This run uses the IHP SG13G2 PDK with a modified .lib file. The gates' delay, capacitance and power values were changed, so the results differ from those of the original IHP SG13G2. The other PDK files (.lef, .gds, wire RC) are unchanged.

## src/rtl/tick_meter.sv

```systemverilog
// tick_meter: period / high-time meter for a slow asynchronous square wave.
// Build option TICK_METER_AVG_EN reports four-period averages.
module tick_meter #(
  parameter int               CNT_W   = 28,
  parameter logic [CNT_W-1:0] TIMEOUT = 28'd100000000
) (
  input  logic             clk,
  input  logic             rst,
  input  logic             sig_in,
  output logic             edge_tick,
  output logic [CNT_W-1:0] period,
  output logic [CNT_W-1:0] high_time,
  output logic             period_valid,
  output logic             stalled
);

  localparam logic [CNT_W-1:0] ONE     = CNT_W'(1);
  localparam logic [CNT_W-1:0] TO_LAST = TIMEOUT - ONE;

  typedef enum logic {
    IDLE,
    MEASURE
  } state_t;

  state_t           state;
  logic             s1, s2, s3;
  logic             rise, fall;
  logic [CNT_W-1:0] cnt;
  logic [CNT_W-1:0] cnt_inc;
  logic [CNT_W-1:0] high_hold;

  assign rise    = s2 & ~s3;
  assign fall    = ~s2 & s3;
  assign cnt_inc = cnt + ONE;

`ifdef TICK_METER_AVG_EN
  logic [1:0]       avg_n;
  logic [CNT_W+1:0] sum_p, sum_h;
  logic [CNT_W+1:0] sum_p_nx, sum_h_nx;

  assign sum_p_nx = sum_p + {2'b00, cnt_inc};
  assign sum_h_nx = sum_h + {2'b00, high_hold};
`endif

  always_ff @(posedge clk) begin
    if (rst) begin
      s1           <= 1'b0;
      s2           <= 1'b0;
      s3           <= 1'b0;
      state        <= IDLE;
      cnt          <= '0;
      high_hold    <= '0;
      period       <= '0;
      high_time    <= '0;
      period_valid <= 1'b0;
      edge_tick    <= 1'b0;
      stalled      <= 1'b0;
`ifdef TICK_METER_AVG_EN
      avg_n        <= '0;
      sum_p        <= '0;
      sum_h        <= '0;
`endif
    end else begin
      s1           <= sig_in;
      s2           <= s1;
      s3           <= s2;
      edge_tick    <= rise;
      period_valid <= 1'b0;
      unique case (state)
        IDLE: begin
          cnt <= '0;
          if (rise) begin
            state   <= MEASURE;
            stalled <= 1'b0;
          end
        end
        MEASURE: begin
          if (rise) begin
            cnt <= '0;
`ifdef TICK_METER_AVG_EN
            avg_n <= avg_n + 2'd1;
            if (avg_n == 2'd3) begin
              period       <= sum_p_nx[CNT_W+1:2];
              high_time    <= sum_h_nx[CNT_W+1:2];
              period_valid <= 1'b1;
              sum_p        <= '0;
              sum_h        <= '0;
            end else begin
              sum_p <= sum_p_nx;
              sum_h <= sum_h_nx;
            end
`else
            period       <= cnt_inc;
            high_time    <= high_hold;
            period_valid <= 1'b1;
`endif
          end else if (cnt == TO_LAST) begin
            // rise has priority above, so a late edge is never lost
            state   <= IDLE;
            stalled <= 1'b1;
            cnt     <= '0;
`ifdef TICK_METER_AVG_EN
            avg_n   <= '0;
            sum_p   <= '0;
            sum_h   <= '0;
`endif
          end else begin
            cnt <= cnt_inc;
            if (fall)
              high_hold <= cnt_inc;
          end
        end
        default: state <= IDLE;
      endcase
    end
  end

endmodule
```

## config.mk

```make
export PLATFORM = ihp-sg13g2
export DESIGN_NAME = tick_meter
export DESIGN_NICKNAME = d
export VERILOG_FILES = /design/src/rtl/tick_meter.sv
export SDC_FILE = /design/constraint.sdc
export NUM_CORES = 1
export LEC_CHECK = 0
export BUFFER_PORTS_ARGS = -buffer_cell sg13g2_buf_4
export CAP_MARGIN = 10
export CORE_AREA = 18 18 170 173
export DETAILED_ROUTE_END_ITERATION = 16
export DIE_AREA = 0 0 188 191
export LIB_FILES = /design/modified/sg13g2_stdcell_typ_1p20V_25C.lib
export PLACE_DENSITY = 0.67
export SYNTH_ARGS = -nofsm -noshare
export SYNTH_HDL_FRONTEND = slang
export SYNTH_SLANG_ARGS = --single-unit
export TNS_END_PERCENT = 30
```

## constraint.sdc

```tcl
create_clock -name clk -period 2.2 [get_ports clk]
set_input_delay 0.11 -clock clk [delete_from_list [all_inputs] [get_ports clk]]
set_output_delay 0.11 -clock clk [all_outputs]
set_load 0.02 [all_outputs]
```

## ihp-sg13g2_excerpts/config.mk

```make
# Some lines of ihp-sg13g2/config.mk
# The design's config.mk overrides what is set with ?=.
export DONT_USE_CELLS += \
sg13g2_lgcp_1 \
sg13g2_sighold \
sg13g2_slgcp_1 \
sg13g2_dfrbp_2
export MIN_ROUTING_LAYER    ?= Metal2
export MAX_ROUTING_LAYER    ?= Metal5
```

## ihp-sg13g2_excerpts/tech.lef

```lef
# Some lines of ihp-sg13g2/lef/sg13g2_tech.lef
LAYER Metal1
  TYPE ROUTING ;
  DIRECTION HORIZONTAL ;
  PITCH 0.42 ;
  WIDTH 0.16 ;
END Metal1
LAYER Metal2
  TYPE ROUTING ;
  DIRECTION VERTICAL ;
  PITCH 0.48 ;
  WIDTH 0.20 ;
END Metal2
LAYER Metal3
  TYPE ROUTING ;
  DIRECTION HORIZONTAL ;
  PITCH 0.42 ;
  WIDTH 0.20 ;
END Metal3
LAYER Metal4
  TYPE ROUTING ;
  DIRECTION VERTICAL ;
  PITCH 0.48 ;
  WIDTH 0.20 ;
END Metal4
LAYER Metal5
  TYPE ROUTING ;
  DIRECTION HORIZONTAL ;
  PITCH 0.42 ;
  WIDTH 0.20 ;
END Metal5
# Some lines of ihp-sg13g2/lef/sg13g2_stdcell.lef
SITE CoreSite
  CLASS CORE ;
  SIZE 0.48 BY 3.78 ;
END CoreSite
```

## ihp-sg13g2_excerpts/setRC.tcl

```tcl
# Some lines of ihp-sg13g2/setRC.tcl
# kohm/um and pF/um, for estimates until the routed wires are extracted.
set_layer_rc -layer Metal2 -resistance 2.53519E-03 -capacitance 1.69121E-04
set_layer_rc -layer Metal3 -resistance 1.54329E-03 -capacitance 1.82832E-04
set_layer_rc -layer Metal4 -resistance 6.31424E-04 -capacitance 1.66454E-04
set_layer_rc -layer Metal5 -resistance 6.84051E-04 -capacitance 8.57431E-05
set_wire_rc -signal -resistance 2.07259E-03 -capacitance 1.73072E-04
set_wire_rc -clock -resistance 2.48603E-03 -capacitance 1.44812E-04
```

## ihp-sg13g2_excerpts/modified/cells.lib

```liberty
/* modified .lib: these are not the original PDK's values */
/* Excerpt of the modified library that the flow read. Cells: for some kinds of gate, the type with
   the most total area after synthesis of the first run. It also covers part of the worst setup path
   after synthesis of the first run. Delay tables are given for some arcs of that path, cut to the
   rows and columns near its slews and loads. The other tables are samples, cut to their first index
   points. Other cells, attributes and tables are omitted. */
/* /design/modified/sg13g2_stdcell_typ_1p20V_25C.lib (modified) */
library (sg13g2_stdcell_typ_1p20V_25C) {
  delay_model : table_lookup;
  capacitive_load_unit (1,pf);
  leakage_power_unit : "1pW";
  time_unit : "1ns";
  voltage_unit : "1V";
  input_threshold_pct_fall : 50;
  input_threshold_pct_rise : 50;
  nom_voltage : 1.2;
  output_threshold_pct_fall : 50;
  output_threshold_pct_rise : 50;
  slew_lower_threshold_pct_fall : 20;
  slew_lower_threshold_pct_rise : 20;
  slew_upper_threshold_pct_fall : 80;
  slew_upper_threshold_pct_rise : 80;
  power_lut_template (POWER_7x7ds1) {
    variable_1 : input_transition_time;
    variable_2 : total_output_net_capacitance;
  }
  lu_table_template (TIMING_DELAY_7x7ds1) {
    variable_1 : input_net_transition;
    variable_2 : total_output_net_capacitance;
  }
  power_lut_template (passive_POWER_7x1ds1) {
    variable_1 : input_transition_time;
  }
  cell (sg13g2_a21oi_1) {
    area : 9.072;
    cell_leakage_power : 115.622;
    pin (Y) {
      direction : "output";
      function : "!((A1*A2)+B1)";
      timing () {
        related_pin : "A1";
        timing_sense : negative_unate;
        timing_type : combinational;
        cell_rise (TIMING_DELAY_7x7ds1) {
          index_1 ("0.0186, 0.0966");
          index_2 ("0.001, 0.0234");
          values ( \
            "0.0684889, 0.260906", \
            "0.106066, 0.308297" \
          );
        }
      }
      internal_power () {
        related_pin : "B1";
        rise_power (POWER_7x7ds1) {
          index_1 ("0.0186, 0.0966, 0.174");
          index_2 ("0.001, 0.0234, 0.039");
          values ( \
            "0.00171973, 0.00206285, 0.0020312", \
            "0.00167415, 0.00187201, 0.00190884", \
            "0.00179224, 0.00181331, 0.00185893" \
          );
        }
      }
    }
    pin (A1) {
      direction : "input";
      capacitance : 0.00217002;
    }
    pin (A2) {
      direction : "input";
      capacitance : 0.00219563;
    }
    pin (B1) {
      direction : "input";
      capacitance : 0.00207237;
    }
  }
  cell (sg13g2_and4_1) {
    area : 14.5152;
    cell_leakage_power : 250.65;
    pin (X) {
      direction : "output";
      function : "(A*B*C*D)";
      timing () {
        related_pin : "A";
        timing_sense : positive_unate;
        timing_type : combinational;
        cell_rise (TIMING_DELAY_7x7ds1) {
          index_1 ("0.0186, 0.0966");
          index_2 ("0.001, 0.0234");
          values ( \
            "0.134264, 0.232047", \
            "0.169755, 0.268347" \
          );
        }
      }
    }
    pin (A) {
      direction : "input";
      capacitance : 0.002038;
    }
    pin (B) {
      direction : "input";
      capacitance : 0.00214638;
    }
    pin (C) {
      direction : "input";
      capacitance : 0.00214242;
    }
    pin (D) {
      direction : "input";
      capacitance : 0.00214927;
    }
  }
  cell (sg13g2_buf_1) {
    area : 7.2576;
    cell_leakage_power : 191.952;
    pin (X) {
      direction : "output";
      function : "A";
    }
    pin (A) {
      direction : "input";
      capacitance : 0.00233129;
    }
  }
  cell (sg13g2_buf_16) {
    area : 45.36;
    pin (X) {
      direction : "output";
      function : "A";
      timing () {
        related_pin : "A";
        timing_sense : positive_unate;
        timing_type : combinational;
        cell_rise (TIMING_DELAY_7x7ds1) {
          index_1 ("0.0186, 0.0966");
          index_2 ("0.001, 0.3744");
          values ( \
            "0.0649247, 0.150733", \
            "0.108588, 0.19578" \
          );
        }
      }
    }
    pin (A) {
      direction : "input";
      capacitance : 0.0175614;
    }
  }
  cell (sg13g2_buf_8) {
    area : 23.5872;
    pin (X) {
      direction : "output";
      function : "A";
      timing () {
        related_pin : "A";
        timing_sense : positive_unate;
        timing_type : combinational;
        cell_rise (TIMING_DELAY_7x7ds1) {
          index_1 ("0.0966, 0.174");
          index_2 ("0.001, 0.1872, 0.312");
          values ( \
            "0.108667, 0.194526, 0.245239", \
            "0.1372, 0.225337, 0.275941" \
          );
        }
      }
    }
    pin (A) {
      direction : "input";
      capacitance : 0.00882275;
    }
  }
  cell (sg13g2_dfrbpq_1) {
    area : 48.9888;
    cell_leakage_power : 964.875;
    pin (Q) {
      direction : "output";
      function : "IQ";
      timing () {
        related_pin : "CLK";
        timing_sense : non_unate;
        timing_type : rising_edge;
        cell_rise (TIMING_DELAY_7x7ds1) {
          index_1 ("0.0186, 0.0966");
          index_2 ("0.001, 0.0234");
          values ( \
            "0.164128, 0.232634", \
            "0.203577, 0.272687" \
          );
        }
      }
    }
    pin (CLK) {
      direction : "input";
      capacitance : 0.00221574;
      internal_power () {
        rise_power (passive_POWER_7x1ds1) {
          index_1 ("0.0186, 0.0966, 0.174");
          values ( \
            "0.0112677, 0.0108737, 0.0109006" \
          );
        }
      }
    }
    pin (D) {
      direction : "input";
      capacitance : 0.0011357;
    }
    pin (RESET_B) {
      direction : "input";
      capacitance : 0.00406933;
    }
    ff (IQ,IQN) {
      clear : "RESET_B'";
      clocked_on : "CLK";
      next_state : "D";
    }
  }
  cell (sg13g2_inv_1) {
    area : 5.4432;
    cell_leakage_power : 98.915;
    pin (Y) {
      direction : "output";
      function : "!(A)";
      timing () {
        related_pin : "A";
        timing_sense : negative_unate;
        timing_type : combinational;
        cell_rise (TIMING_DELAY_7x7ds1) {
          index_1 ("0.0186, 0.0966, 0.174");
          index_2 ("0.001, 0.0234, 0.039");
          values ( \
            "0.0250889, 0.103574, 0.156327", \
            "0.0485967, 0.155402, 0.210257", \
            "0.0603403, 0.196457, 0.257709" \
          );
        }
      }
    }
    pin (A) {
      direction : "input";
      capacitance : 0.00260938;
    }
  }
  cell (sg13g2_nand2_1) {
    area : 7.2576;
    cell_leakage_power : 85.3079;
    pin (Y) {
      direction : "output";
      function : "!(A*B)";
    }
    pin (A) {
      direction : "input";
      capacitance : 0.00277049;
    }
    pin (B) {
      direction : "input";
      capacitance : 0.002859;
    }
  }
  cell (sg13g2_nand4_1) {
    area : 10.8864;
    pin (Y) {
      direction : "output";
      function : "!(A*B*C*D)";
      timing () {
        related_pin : "A";
        timing_sense : negative_unate;
        timing_type : combinational;
        cell_fall (TIMING_DELAY_7x7ds1) {
          index_1 ("0.0186, 0.0966");
          index_2 ("0.001, 0.0234");
          values ( \
            "0.0862847, 0.356677", \
            "0.125759, 0.406947" \
          );
        }
      }
    }
    pin (A) {
      direction : "input";
      capacitance : 0.00275619;
    }
    pin (B) {
      direction : "input";
      capacitance : 0.00288993;
    }
    pin (C) {
      direction : "input";
      capacitance : 0.00290791;
    }
    pin (D) {
      direction : "input";
      capacitance : 0.00287937;
    }
  }
  cell (sg13g2_nor2_2) {
    area : 10.8864;
    pin (Y) {
      direction : "output";
      function : "!(A+B)";
      timing () {
        related_pin : "A";
        timing_sense : negative_unate;
        timing_type : combinational;
        cell_rise (TIMING_DELAY_7x7ds1) {
          index_1 ("0.0186, 0.0966");
          index_2 ("0.001, 0.0234, 0.039");
          values ( \
            "0.0354551, 0.0955827, 0.136404", \
            "0.0564553, 0.123208, 0.164746" \
          );
        }
      }
    }
    pin (A) {
      direction : "input";
      capacitance : 0.00609349;
    }
    pin (B) {
      direction : "input";
      capacitance : 0.00588454;
    }
  }
  cell (sg13g2_nor3_1) {
    area : 9.072;
    cell_leakage_power : 94.1333;
    pin (Y) {
      direction : "output";
      function : "!(A+B+C)";
      internal_power () {
        related_pin : "C";
        rise_power (POWER_7x7ds1) {
          index_1 ("0.0186, 0.0966");
          index_2 ("0.001, 0.0234, 0.039");
          values ( \
            "0.00230348, 0.00255686, 0.00255187", \
            "0.0021988, 0.0023905, 0.00240219" \
          );
        }
      }
    }
    pin (A) {
      direction : "input";
      capacitance : 0.00316153;
    }
    pin (B) {
      direction : "input";
      capacitance : 0.00317337;
    }
    pin (C) {
      direction : "input";
      capacitance : 0.0030437;
    }
  }
  cell (sg13g2_o21ai_1) {
    area : 9.072;
    cell_leakage_power : 158.3;
    pin (Y) {
      direction : "output";
      function : "!((A1+A2)*B1)";
      timing () {
        related_pin : "A1";
        timing_sense : negative_unate;
        timing_type : combinational;
        cell_rise (TIMING_DELAY_7x7ds1) {
          index_1 ("0.0186, 0.0966");
          index_2 ("0.001, 0.0234, 0.039");
          values ( \
            "0.0828835, 0.277297, 0.41042", \
            "0.118232, 0.31748, 0.450953" \
          );
        }
      }
    }
    pin (A1) {
      direction : "input";
      capacitance : 0.00262981;
    }
    pin (A2) {
      direction : "input";
      capacitance : 0.00260567;
    }
    pin (B1) {
      direction : "input";
      capacitance : 0.00250351;
    }
  }
  cell (sg13g2_or2_1) {
    area : 9.072;
    cell_leakage_power : 136.725;
    pin (X) {
      direction : "output";
      function : "(A+B)";
      timing () {
        related_pin : "A";
        timing_sense : positive_unate;
        timing_type : combinational;
        cell_rise (TIMING_DELAY_7x7ds1) {
          index_1 ("0.0186, 0.0966, 0.174");
          index_2 ("0.001, 0.0234, 0.039");
          values ( \
            "0.0479117, 0.10399, 0.140908", \
            "0.0795008, 0.136024, 0.172987", \
            "0.0998725, 0.157134, 0.194063" \
          );
        }
      }
    }
    pin (A) {
      direction : "input";
      capacitance : 0.00212313;
    }
    pin (B) {
      direction : "input";
      capacitance : 0.00197552;
    }
  }
  cell (sg13g2_tiehi) {
    area : 7.2576;
    cell_leakage_power : 64.4534;
    pin (L_HI) {
      direction : "output";
      function : "1";
    }
  }
  cell (sg13g2_xor2_1) {
    area : 14.5152;
    cell_leakage_power : 279.074;
    pin (X) {
      direction : "output";
      function : "(A^B)";
      timing () {
        related_pin : "A";
        timing_sense : non_unate;
        timing_type : combinational;
        cell_rise (TIMING_DELAY_7x7ds1) {
          index_1 ("0.0186, 0.0966");
          index_2 ("0.001, 0.0234, 0.039");
          values ( \
            "0.0569644, 0.184947, 0.272602", \
            "0.0847194, 0.217054, 0.304994" \
          );
        }
      }
    }
    pin (A) {
      direction : "input";
      capacitance : 0.00540055;
    }
    pin (B) {
      direction : "input";
      capacitance : 0.00482747;
    }
  }
}
```

# results with the modified .lib
; ---- Word-level counts from Yosys, hierarchy flattened
; Cells that the tools add are included.
[word_totals]
word_cells = 38
output_inout_bits = 59
ff_bits = 119
[classes]
add_sub_neg = 1
n_bitwise = 7
n_reduce_logical = 4
n_eq_ne = 4
mux = 11
[ops]
columns = op, count
row1 = 2-to-1 mux 28 bit, 2
row2 = case mux 28 bit (2 select lines), 1
row3 = adder 28 x 1 -> 28 bit (second input constant), 1
row4 = == test 28 x 27 -> 1 bit (second input constant), 1
row5 = 2-to-1 mux 1 bit, 6
row6 = NOT 1 bit, 5
row7 = inequality test 2 bit (second input constant), 2
row8 = case mux 1 bit (2 select lines), 2
row9 = AND reduction 4 bit, 1
row10 = AND reduction 3 bit, 1
row11 = AND 1 bit, 2
row12 = inequality test 2 x 1 -> 1 bit (second input constant), 1
row13 = AND reduction 2 bit, 1
row14 = OR reduction 2 bit, 1

; ---- Longest topological paths before layout
; Gate-level depths: netlist of the first run.
[depth]
word_depth = 4
depth_mapped = 10
mapped_depth_nobuf = 5

; ---- Worst setup path after synthesis of the first run
; OpenSTA, ideal clock, no wires.
[synth_timing]
path_kind = register to register
start = register cnt[0]
end = register cnt[7]
period_less_slack_ns = 1.452
path_slack_ns = 0.748
path_stages_with_launch = 11
n_path_buf = 5
setup_time_ns = 0.127
t_required_ns = 2.073
t_arrival_ns = 1.326
path_cell_list = dfrbpq_1 > buf_4 > nand4_1 > buf_1 > nor2_2 > nand4_1 > buf_4 > nand3_1 > buf_8 > buf_16 > nor2_2
[synth_via]
elab_chain_len = 4
[synth_lines]
columns = item, line_no
row1 = start: declaration, 28  ; logic [CNT_W-1:0] cnt;
row2 = start signal: assignment, 108  ; cnt <= cnt_inc;
row3 = adder 28 x 1 -> 28 bit or == test 28 x 27 -> 1 bit (tied branches), "34, 97"
row4 = 2-to-1 mux 28 bit (*), 97  ; end else if (cnt == TO_LAST) begin
row5 = 2-to-1 mux 28 bit (*), 78  ; if (rise) begin
row6 = case mux 28 bit (2 select lines) (*), 69  ; unique case (state)
; Mark *: on every way between the ends. The rest lies on a longest branch, timed or not.
; A chain may end at the register's enable or synchronous reset.

; ---- Final worst setup path of the first run
[layout_timing]
start = register cnt[0]
end = register period[16]
[layout_via]
elab_chain_len = 1
[layout_lines]
columns = item, line_no
row1 = adder 28 x 1 -> 28 bit, 34  ; assign cnt_inc = cnt + ONE;
row2 = end signal: assignment, 93  ; period <= cnt_inc;
row3 = end: declaration, 11  ; output logic [CNT_W-1:0] period,
; Every way passes these cells.

; ---- Cells and area after synthesis of the first run, for the excerpt's cell types
[synth_cell_usage]
columns = lib_cell, count, total_area_um2
row1 = dfrbpq_1, 119, 5829.7
row2 = a21oi_1, 79, 716.7
row3 = nor3_1, 64, 580.6
row4 = nand2_1, 66, 479.0
row5 = buf_1, 40, 290.3
row6 = nor2_2, 14, 152.4
row7 = o21ai_1, 15, 136.1
row8 = xor2_1, 8, 116.1
row9 = inv_1, 18, 98.0
row10 = nand4_1, 9, 98.0
row11 = buf_16, 2, 90.7
row12 = buf_8, 3, 70.8
row13 = and4_1, 3, 43.5
row14 = or2_1, 3, 27.2
row15 = tiehi, 1, 7.3
row16 = types not in the excerpt (16), 142, 1389.8
row17 = all cells, 586, 10126.2

; ---- Worst setup path after synthesis of the first run, arc by arc
; OpenSTA, ideal clock, no wires.
[synth_path_start]
path_kind = register to register
launch_clock_arrival_ns = 0.0000
[synth_arcs]
columns = lib_cell, pins, edges, input_transition_ns, load_cap_pF, arc_delay_ns, out_arrival_ns
row1 = dfrbpq_1, CLK->Q, rise->rise, 0.0000, 0.0040, 0.1638, 0.1638
row2 = buf_4, A->X, rise->rise, 0.0300, 0.0252, 0.1123, 0.2761
row3 = nand4_1, A->Y, rise->fall, 0.0494, 0.0023, 0.1178, 0.3939
row4 = buf_1, A->X, fall->fall, 0.1051, 0.0229, 0.1661, 0.5600
row5 = nor2_2, A->Y, fall->rise, 0.0917, 0.0100, 0.0818, 0.6418
row6 = nand4_1, D->Y, rise->fall, 0.0936, 0.0036, 0.1951, 0.8370
row7 = buf_4, A->X, fall->fall, 0.1304, 0.0151, 0.1400, 0.9770
row8 = nand3_1, B->Y, fall->rise, 0.0357, 0.0090, 0.0897, 1.0667
row9 = buf_8, A->X, rise->rise, 0.1031, 0.0609, 0.1388, 1.2055
row10 = buf_16, A->X, rise->rise, 0.0539, 0.0610, 0.0986, 1.3040
row11 = nor2_2, B->Y, rise->fall, 0.0354, 0.0011, 0.0216, 1.3256
[synth_capture]
t_arrival_ns = 1.3256
t_required_ns = 2.0732
path_slack_ns = 0.7475

# results with the modified .lib
==> results of run 1 <==
kinds of logic (layout without fill, tap and decap cells):
logic type             after synthesis  count (layout)  share of synthesized area (%)
buffers and inverters               71             199                           6.41
XOR/XNOR                            15              15                           2.15
AND/OR/NAND/NOR                    282             282                           24.8
flip-flops                         119             119                           57.6
other                                1             119                         0.0717
AO/OA/AOI/OAI                       98              98                           8.98
power by group through the flow:
stage,Clock [mW],Sequential (mW),Combinational [mW]
final,2.76,3.01,0.0776
after global routing,2.92,3.01,0.0898
after CTS,2.79,3.01,0.0747
after detailed placement,0,3.04,0.0721
after global placement,0,3.04,0.0710
after floorplan,0,3.04,0.0503
per-layer routing:
layer	vias to the layer above	GRT usage [%]	routed length, um
Metal4	2	0.126	411
Metal3	97	11.5	8440
Metal2	2055	17.9	9810
Metal5	-	0	17
Metal1	2465	-	-
area by class of cell:
cell class                      count  area [um^2]  area share [%]
Clock buffer                       58         1570            11.7
Inverter                           18         98.0           0.732
Multi-Input combinational cell    395         3640            27.2
Sequential cell                   119         5830            43.6
Tie cell                          119          864            6.46
Timing Repair Buffer              123         1380            10.3
placed cells by master (no fill, tap or decap), drive strengths merged:
master       count
buf            179
dlygate4sd3      2
or2              3
xnor2            7
and2             2
tiehi          119
or3              1
nor2            66
nor3            65
nand3           10
nand4            9
or4              1
a21o             1
inv             18
nor2b           19
a21oi           82
xor2             8
nand2b           2
dfrbpq         119
and3             3
o21ai           15
nand2           66
and4             3
nor4            32
stage by stage:
| step | hold WS (ns) | cell area (um^2) |
|---|---|---|
| final | 0.262 | 13400 |
| after global routing | 0.272 | 13400 |
| after CTS | 0.265 | 13400 |
| after detailed placement | 0.260 | 11800 |
| after global placement | 0.263 | 11800 |
| after floorplan | 0.195 | 11000 |
flip-flops by register name (all words and copies together), names as in the netlist, 28 cells and up:
name / cells
period: 28
cnt: 28
high_hold: 28
high_time: 28
repair_timing:
| action | in CTS | in global routing |
|---|---|---|
| endpoints found under the hold margin | 3 | 0 |
| setup buffers | 0 | 0 |
| hold buffers | 2 | 0 |
worst paths after layout:
kind                                        start                       to  slack, ns  depth (start not counted)
worst max-delay path            cnt[0]$_SDFF_PP0_  period[16]$_SDFFE_PP0P_       0.20                          8
worst min-delay path                s1$_SDFF_PP0_            s2$_SDFF_PP0_       0.26                          1
worst min register to register      s1$_SDFF_PP0_            s2$_SDFF_PP0_       0.26                          1
worst max register to register  cnt[0]$_SDFF_PP0_  period[16]$_SDFFE_PP0P_       0.20                          8
critical path, stage by stage (launching register included):
cell and delay, ns:
dfrbpq_1 0.27, nand4_1 0.28, buf_1 0.21, buf_1 0.17
buf_1 0.17, nor4_1 0.29, a21oi_1 0.23, nor2_1 0.13
a21oi_1 0.12
==> out/metrics.cfg, run 1 <==
[outcome]
status=finished with violations
violations=max-fanout violations

[setup_path]
path_class=reg2reg
cp_data_required_time_ns=2.50
path_max_fanout=7
cp-end-kind=register
arrival_ns=2.29
startpoint_type=register

[synth]
synth_top_cells_by_area=dfrbpq_1 58%, a21oi_1 7.1%, nor3_1 5.7%
synth_area_um2=10100
yosysUniqueCellTypes=31
synth.avg_cell_area_um2=17.3
synth_warnings=1
seq_area_frac_synth_pct=57.6
netlist_instances=586
synth_top_cell_area_share_pct=57.6
yosysTopAreaCell=dfrbpq_1
synth_most_common_cell=dfrbpq_1
synthFlopType=dfrbpq_1
synth_seq_cells=119
synth_top_cells_by_count=119 x dfrbpq_1, 79 x a21oi_1, 66 x nand2_1

[power]
combPwrFrac_pct=1.3
p_sw_share_pct=14.8
fin_total_pwr_mw=5.86
p_int_mw=4.99
seqPwrFrac_pct=51.5
power.density_nw_per_um2=438
p_leak_nw=845
peakVddDrop_mv=5.75
p_clk_share_pct=47.2
switching_power_mw=0.869

[sta]
fin_crit_ns=2.00
fin_crit_sh_pct=90.8
rsz0062_at_grt=no
hold_viol=0
layout_setup_ws_ns=0.203
slew_headroom_pct=80.1
setup_viol=0
worstMarginPinSlew_ns=0.499
drv_slew=0
drv_fanout=1
tns_ns=0
max_freq_mhz=501
clock_skew_ns=0.00799

[clock_network]
cts_tree=done
clock_latency_ns=0.44
cts-resized-gates=0
cts-root-buf=buf_8
cts-buffers-inserted=49
cts_sinks=119
path_clk_slew_ns=0.03
clockBufferDepth=3
htreeDepth=5

[place]
gp_congestion=0.487
port_buffers=61
pre_cts_slack_ns=0.242
place_inst=772
dp_hpwl_mm=14.1

[global_route]
track_usage_pct=7.17
grt_pass1_vias=4866
grt_max_degree=17
grt_pass1_wl_mm=30.2
antenna_found_initial=0
grt_overflow=0

[routing]
drtIter0Drc=213
dr_total_vias=4619
routed_wl_mm=18.7
firstDrtPassIters=4
vias_per_cell=5.55
drc=0
drtAntennaViolNets=0
avgRoutedWirePerCell_um=22.4

[floorplan]
taps=0
fp.dieH_um=191
rows=40
start_util_pct=44.2
core_area_um2=22900
io-pin-count=62
dieArea_um2=35900
die_x_um=188

[final_layout]
areaGrowthSynthToFinish_pct=32.1
n_antenna_cell=0
fin_util_pct=58.3
nFillCells=1236
drive_gt1_share_pct=16.7
finalNonFillerCells=832
nets=828

[job]
drv_cap=0

[worst_hold_path]
worstHoldPathType=reg2reg

(Power assumes the default switching activity.)
==> run 2: changes to the inputs <==
REMOVE_ABC_BUFFERS = 1   (was default)
# results with the modified .lib
==> run 2 against run 1 <==
  * The run still ends with max-fanout violations unresolved
  * Design area up 0.52%
  * Largest cell class unchanged
  * First-iteration DRC count increased by 63%
  * Core utilization increased by 0.30 points
==> out/metrics.cfg, run 2 (synthesized netlist as in run 1, its figures left out) <==
[outcome]
violations=max-fanout violations
status=finished with violations

[floorplan]
rows=40
io-pin-count=62
fp.dieH_um=191
dieArea_um2=35900
core_area_um2=22900
die_x_um=188
taps=0
start_util_pct=44.2

[clock_network]
cts-resized-gates=0
cts-buffers-inserted=49
cts_tree=done
htreeDepth=5
cts-root-buf=buf_8
clockBufferDepth=3
cts_sinks=119
path_clk_slew_ns=0.03
clock_latency_ns=0.44

[final_layout]
drive_gt1_share_pct=17.1
areaGrowthSynthToFinish_pct=32.8
nFillCells=1221
final_cell_mix=119 x dfrbpq_1, 119 x tiehi, 79 x a21oi_1
final_area_um2=13400
n_antenna_cell=0
finalNonFillerCells=837
nets=833

[setup_path]
arrival_ns=2.22
cpMaxStageDelayCell=nand4_1
worstPathCellList=nand4_1 > nor2_2 > nand4_1 > buf_1 > buf_1 > a21oi_1 > nor3_1
critPathTopFamily=simple AND/OR/NAND/NOR gates
startpoint_type=register
cp-end-kind=register
cp.depth=7
r2r_cells=7
path_max_fanout=8
slowest_delay_ns=0.40
cp_data_required_time_ns=2.50
crit_buf_inv=2
path_class=reg2reg

[sta]
setup_viol=0
rsz0062_at_grt=no
hold_viol=0
max_freq_mhz=521
clock_skew_ns=0.00712
drv_fanout=1
tns_ns=0
layout_setup_ws_ns=0.282
fin_crit_sh_pct=87.2
drv_slew=0
slew_headroom_pct=83.7
worstMarginPinSlew_ns=0.408
fin_crit_ns=1.92

[power]
peakVddDrop_mv=4.90
seqPwrFrac_pct=51.2
fin_total_pwr_mw=5.88
p_clk_share_pct=47.4
combPwrFrac_pct=1.4
switching_power_mw=0.895
power.density_nw_per_um2=438
p_int_mw=4.99
p_leak_nw=843
p_sw_share_pct=15.2

[worst_hold_path]
holdPathStages=1
worstHoldPathType=reg2reg

[global_route]
grt_pass1_vias=4952
grt_pass1_wl_mm=31.4
grt_max_degree=17
track_usage_pct=7.47
grt_overflow=0
antenna_found_initial=0

[place]
port_buffers=61
gp_congestion=0.485
place_inst=773
pre_cts_slack_ns=0.220
place_area_um2=11800
dp_hpwl_mm=13.9

[routing]
dr_total_vias=4689
firstDrtPassIters=4
drtIter0Drc=348
drtAntennaViolNets=0
avgRoutedWirePerCell_um=22.9
drc=0
vias_per_cell=5.60
routed_wl_mm=19.1

[job]
drv_cap=0

[run 2: cell types whose count changed in the layout (fill, tap and decap cells not counted), sizes merged]
cell / change
buf: +5
[run 2: final timing paths]
kind	from	to	slack [ns]
setup / recovery	cnt[7]$_SDFF_PP0_	high_hold[22]$_SDFFE_PP0P_	0.28
setup reg to reg	cnt[7]$_SDFF_PP0_	high_hold[22]$_SDFFE_PP0P_	0.28
hold reg to reg	s1$_SDFF_PP0_	s2$_SDFF_PP0_	0.26
hold / removal	s1$_SDFF_PP0_	s2$_SDFF_PP0_	0.26
[run 2: metal layers]
metal / up-vias / GRT usage [%] / routed length [um]
Metal5: - / 0 / 2
Metal1: 2475 / - / -
Metal3: 113 / 11.3 / 8030
Metal4: 2 / 0.214 / 579
Metal2: 2099 / 19.4 / 10500
[run 2: area by class of cell]
| class | count | area, um^2 | area share, % |
|---|---|---|---|
| timing repair buffer | 128 | 1440 | 10.7 |
| inverter | 18 | 98.0 | 0.729 |
| sequential | 119 | 5830 | 43.4 |
| clock buffer | 58 | 1570 | 11.7 |
| multi-input combinational | 395 | 3640 | 27.1 |
| tie | 119 | 864 | 6.42 |
[run 2: power by group through the flow]
stage,Clock [mW],Sequential (mW),Combinational (mW)
final,2.79,3.01,0.0807
after global routing,2.95,3.01,0.0937
after CTS,2.83,3.01,0.0774
after detailed placement,0,3.04,0.0745
after global placement,0,3.04,0.0733
after floorplan,0,3.04,0.0331
[run 2: repair_timing]
item	in CTS	in global routing
setup buffers	0	4
hold buffers	2	0
setup endpoints to repair	0	2
endpoints found under the hold margin	2	0
[run 2: through the flow]
stage,utilization (%),hold slack [ns]
2_1_floorplan,-,0.162
3_3_place_gp,51.5,0.257
3_5_place_dp,51.5,0.254
4_1_cts,58.5,0.250
5_1_grt,58.6,0.247
6_report,58.6,0.263
==> run 3: changes to the inputs <==
ABC_CLOCK_PERIOD_IN_PS = 2200   (was default)
CTS_BUF_LIST = sg13g2_buf_4   (was default)
# results with the modified .lib
==> run 3 against run 2 <==
  * Sequential power hardly changed
  * Core utilization is 3.5 points lower
  * The run still ends with max-fanout violations unresolved
  * Total power is 26% lower
  * Cell count stayed put
  * Wire length is 3.3% lower
  * Critical path depth stayed put
  * Flip-flop and latch count stayed put
  * Clock skew is 0.0032 ns higher
  * Global-route usage is 0.27 points lower
  * Die area stayed put
  * Combinational power is 0.7% lower
  * Largest power group unchanged
  * First-iteration DRC count is 24% lower
==> out/metrics.cfg, run 3 (synthesized netlist as in run 1, its figures left out) <==
[floorplan]
start_util_pct=44.2
rows=40
io-pin-count=62
core_area_um2=22900
taps=0
fp.dieH_um=191
dieArea_um2=35900
die_x_um=188

[outcome]
status=finished with violations
violations=max-fanout violations

[final_layout]
final_cell_mix=119 x dfrbpq_1, 119 x tiehi, 112 x buf_4
areaGrowthSynthToFinish_pct=24.8
fin_util_pct=55.1
n_antenna_cell=0
nets=833
drive_gt1_share_pct=17.1
nFillCells=1295

[power]
seqPwrFrac_pct=68.6
power.density_nw_per_um2=347
switching_power_mw=0.624
fin_total_pwr_mw=4.38
p_sw_share_pct=14.2
p_clk_share_pct=29.6
p_int_mw=3.75
peakVddDrop_mv=6.60
combPwrFrac_pct=1.8
p_leak_nw=845

[routing]
drc=0
avgRoutedWirePerCell_um=22.1
wl_metal4_um=616
drtAntennaViolNets=0
wl_metal3_mm=7.86
wl_metal2_mm=10.0
vias_per_cell=5.52
firstDrtPassIters=4
drtIter0Drc=265
routed_wl_mm=18.5
dr_total_vias=4617

[clock_network]
path_clk_slew_ns=0.04
clockBufferDepth=3
cts_tree=done
cts_sinks=119
cts-buffers-inserted=49
clock_latency_ns=0.46
htreeDepth=5
cts-root-buf=buf_4

[sta]
clock_skew_ns=0.0103
drv_slew=0
hold_viol=0
fin_crit_sh_pct=87.4
fin_crit_ns=1.92
rsz0062_at_grt=no
drv_fanout=1
slew_headroom_pct=84.8
worstMarginPinSlew_ns=0.381
max_freq_mhz=520
setup_viol=0

[setup_path]
cp_data_required_time_ns=2.53
r2r_setup_slack_ns=0.28
worstPathCellList=nand4_1 > nor2_2 > nand4_1 > buf_1 > buf_1 > a21oi_1 > nor3_1
slowest_delay_ns=0.41
crit_buf_inv=2
cp-end-kind=register
path_class=reg2reg
path_max_fanout=8
critPathTopFamily=simple AND/OR/NAND/NOR gates
startpoint_type=register
arrival_ns=2.25
cpMaxStageDelayCell=nand4_1

[global_route]
track_usage_pct=7.20
grt_pass1_vias=4928
antenna_found_initial=0
grt_overflow=0
grt_max_degree=17
grt_pass1_wl_mm=30.5

[job]
drv_cap=0

[worst_hold_path]
worstHoldPathType=in2reg

[place]
port_buffers=61
dp_hpwl_mm=13.9
gp_congestion=0.485

## run 3: final timing paths
path	endpoint	start	depth (start not counted)
max	high_hold[23]$_SDFFE_PP0P_	cnt[7]$_SDFF_PP0_	7
min	s1$_SDFF_PP0_	sig_in	3
max reg2reg	high_hold[23]$_SDFFE_PP0P_	cnt[7]$_SDFF_PP0_	7
min reg2reg	s2$_SDFF_PP0_	s1$_SDFF_PP0_	1
## run 3: worst reg2reg max path, delay by kind of cell, from the launching register on
family | cells | stage delay [ns]
flip-flops | 1 | 0.25
AND/OR/NAND/NOR | 4 | 0.91
AO/OA/AOI/OAI | 1 | 0.17
buffers and inverters | 2 | 0.46
## run 3: stage by stage
step / hold slack [ns] / instances / instance area, um^2 / setup WS (ns) / TNS (ns)
finish: 0.254 / 837 / 12600 / 0.276 / 0
global route: 0.204 / 837 / 12600 / 0.0706 / 0
CTS: 0.227 / 833 / 12600 / 0.198 / 0
detailed placement: 0.254 / 773 / 11800 / 0.220 / 0
global placement: 0.257 / 773 / 11800 / 0.422 / 0
floorplan: 0.162 / 651 / 10400 / -1.81 / -63.37
## run 3: power groups by stage
| stage | Clock, mW | Combinational, mW | Sequential [mW] |
|---|---|---|---|
| after CTS | 1.32 | 0.0769 | 3.00 |
| final | 1.29 | 0.0801 | 3.00 |
| after global placement | 0 | 0.0733 | 3.04 |
| after detailed placement | 0 | 0.0745 | 3.04 |
| after global routing | 1.44 | 0.0932 | 3.00 |
| after floorplan | 0 | 0.0331 | 3.04 |
## run 3: layer usage
metal | share of wire (%) | vias up | GRT usage, %
Metal1 | - | 2477 | -
Metal2 | 54 | 2035 | 18.3
Metal3 | 42 | 98 | 11.1
Metal4 | 3.3 | 7 | 0.302
Metal5 | 0.19 | - | 0
## run 3: final cells by class
cell class                      instances  area [um^2]  share of cell area [%]
Timing Repair Buffer                  128         1440                    11.4
Multi-Input combinational cell        395         3640                    28.8
Tie cell                              119          864                    6.84
Clock inverter                          9         49.0                   0.388
Inverter                               18         98.0                   0.775
Sequential cell                       119         5830                    46.1
Clock buffer                           49          711                    5.63
## run 3: timing repair
item                                    CTS  global route
resized for setup                         0             0
hold buffers                              2             0
setup buffers                             0             4
endpoints found under the hold margin     2             0
endpoints found under the setup margin    0             2
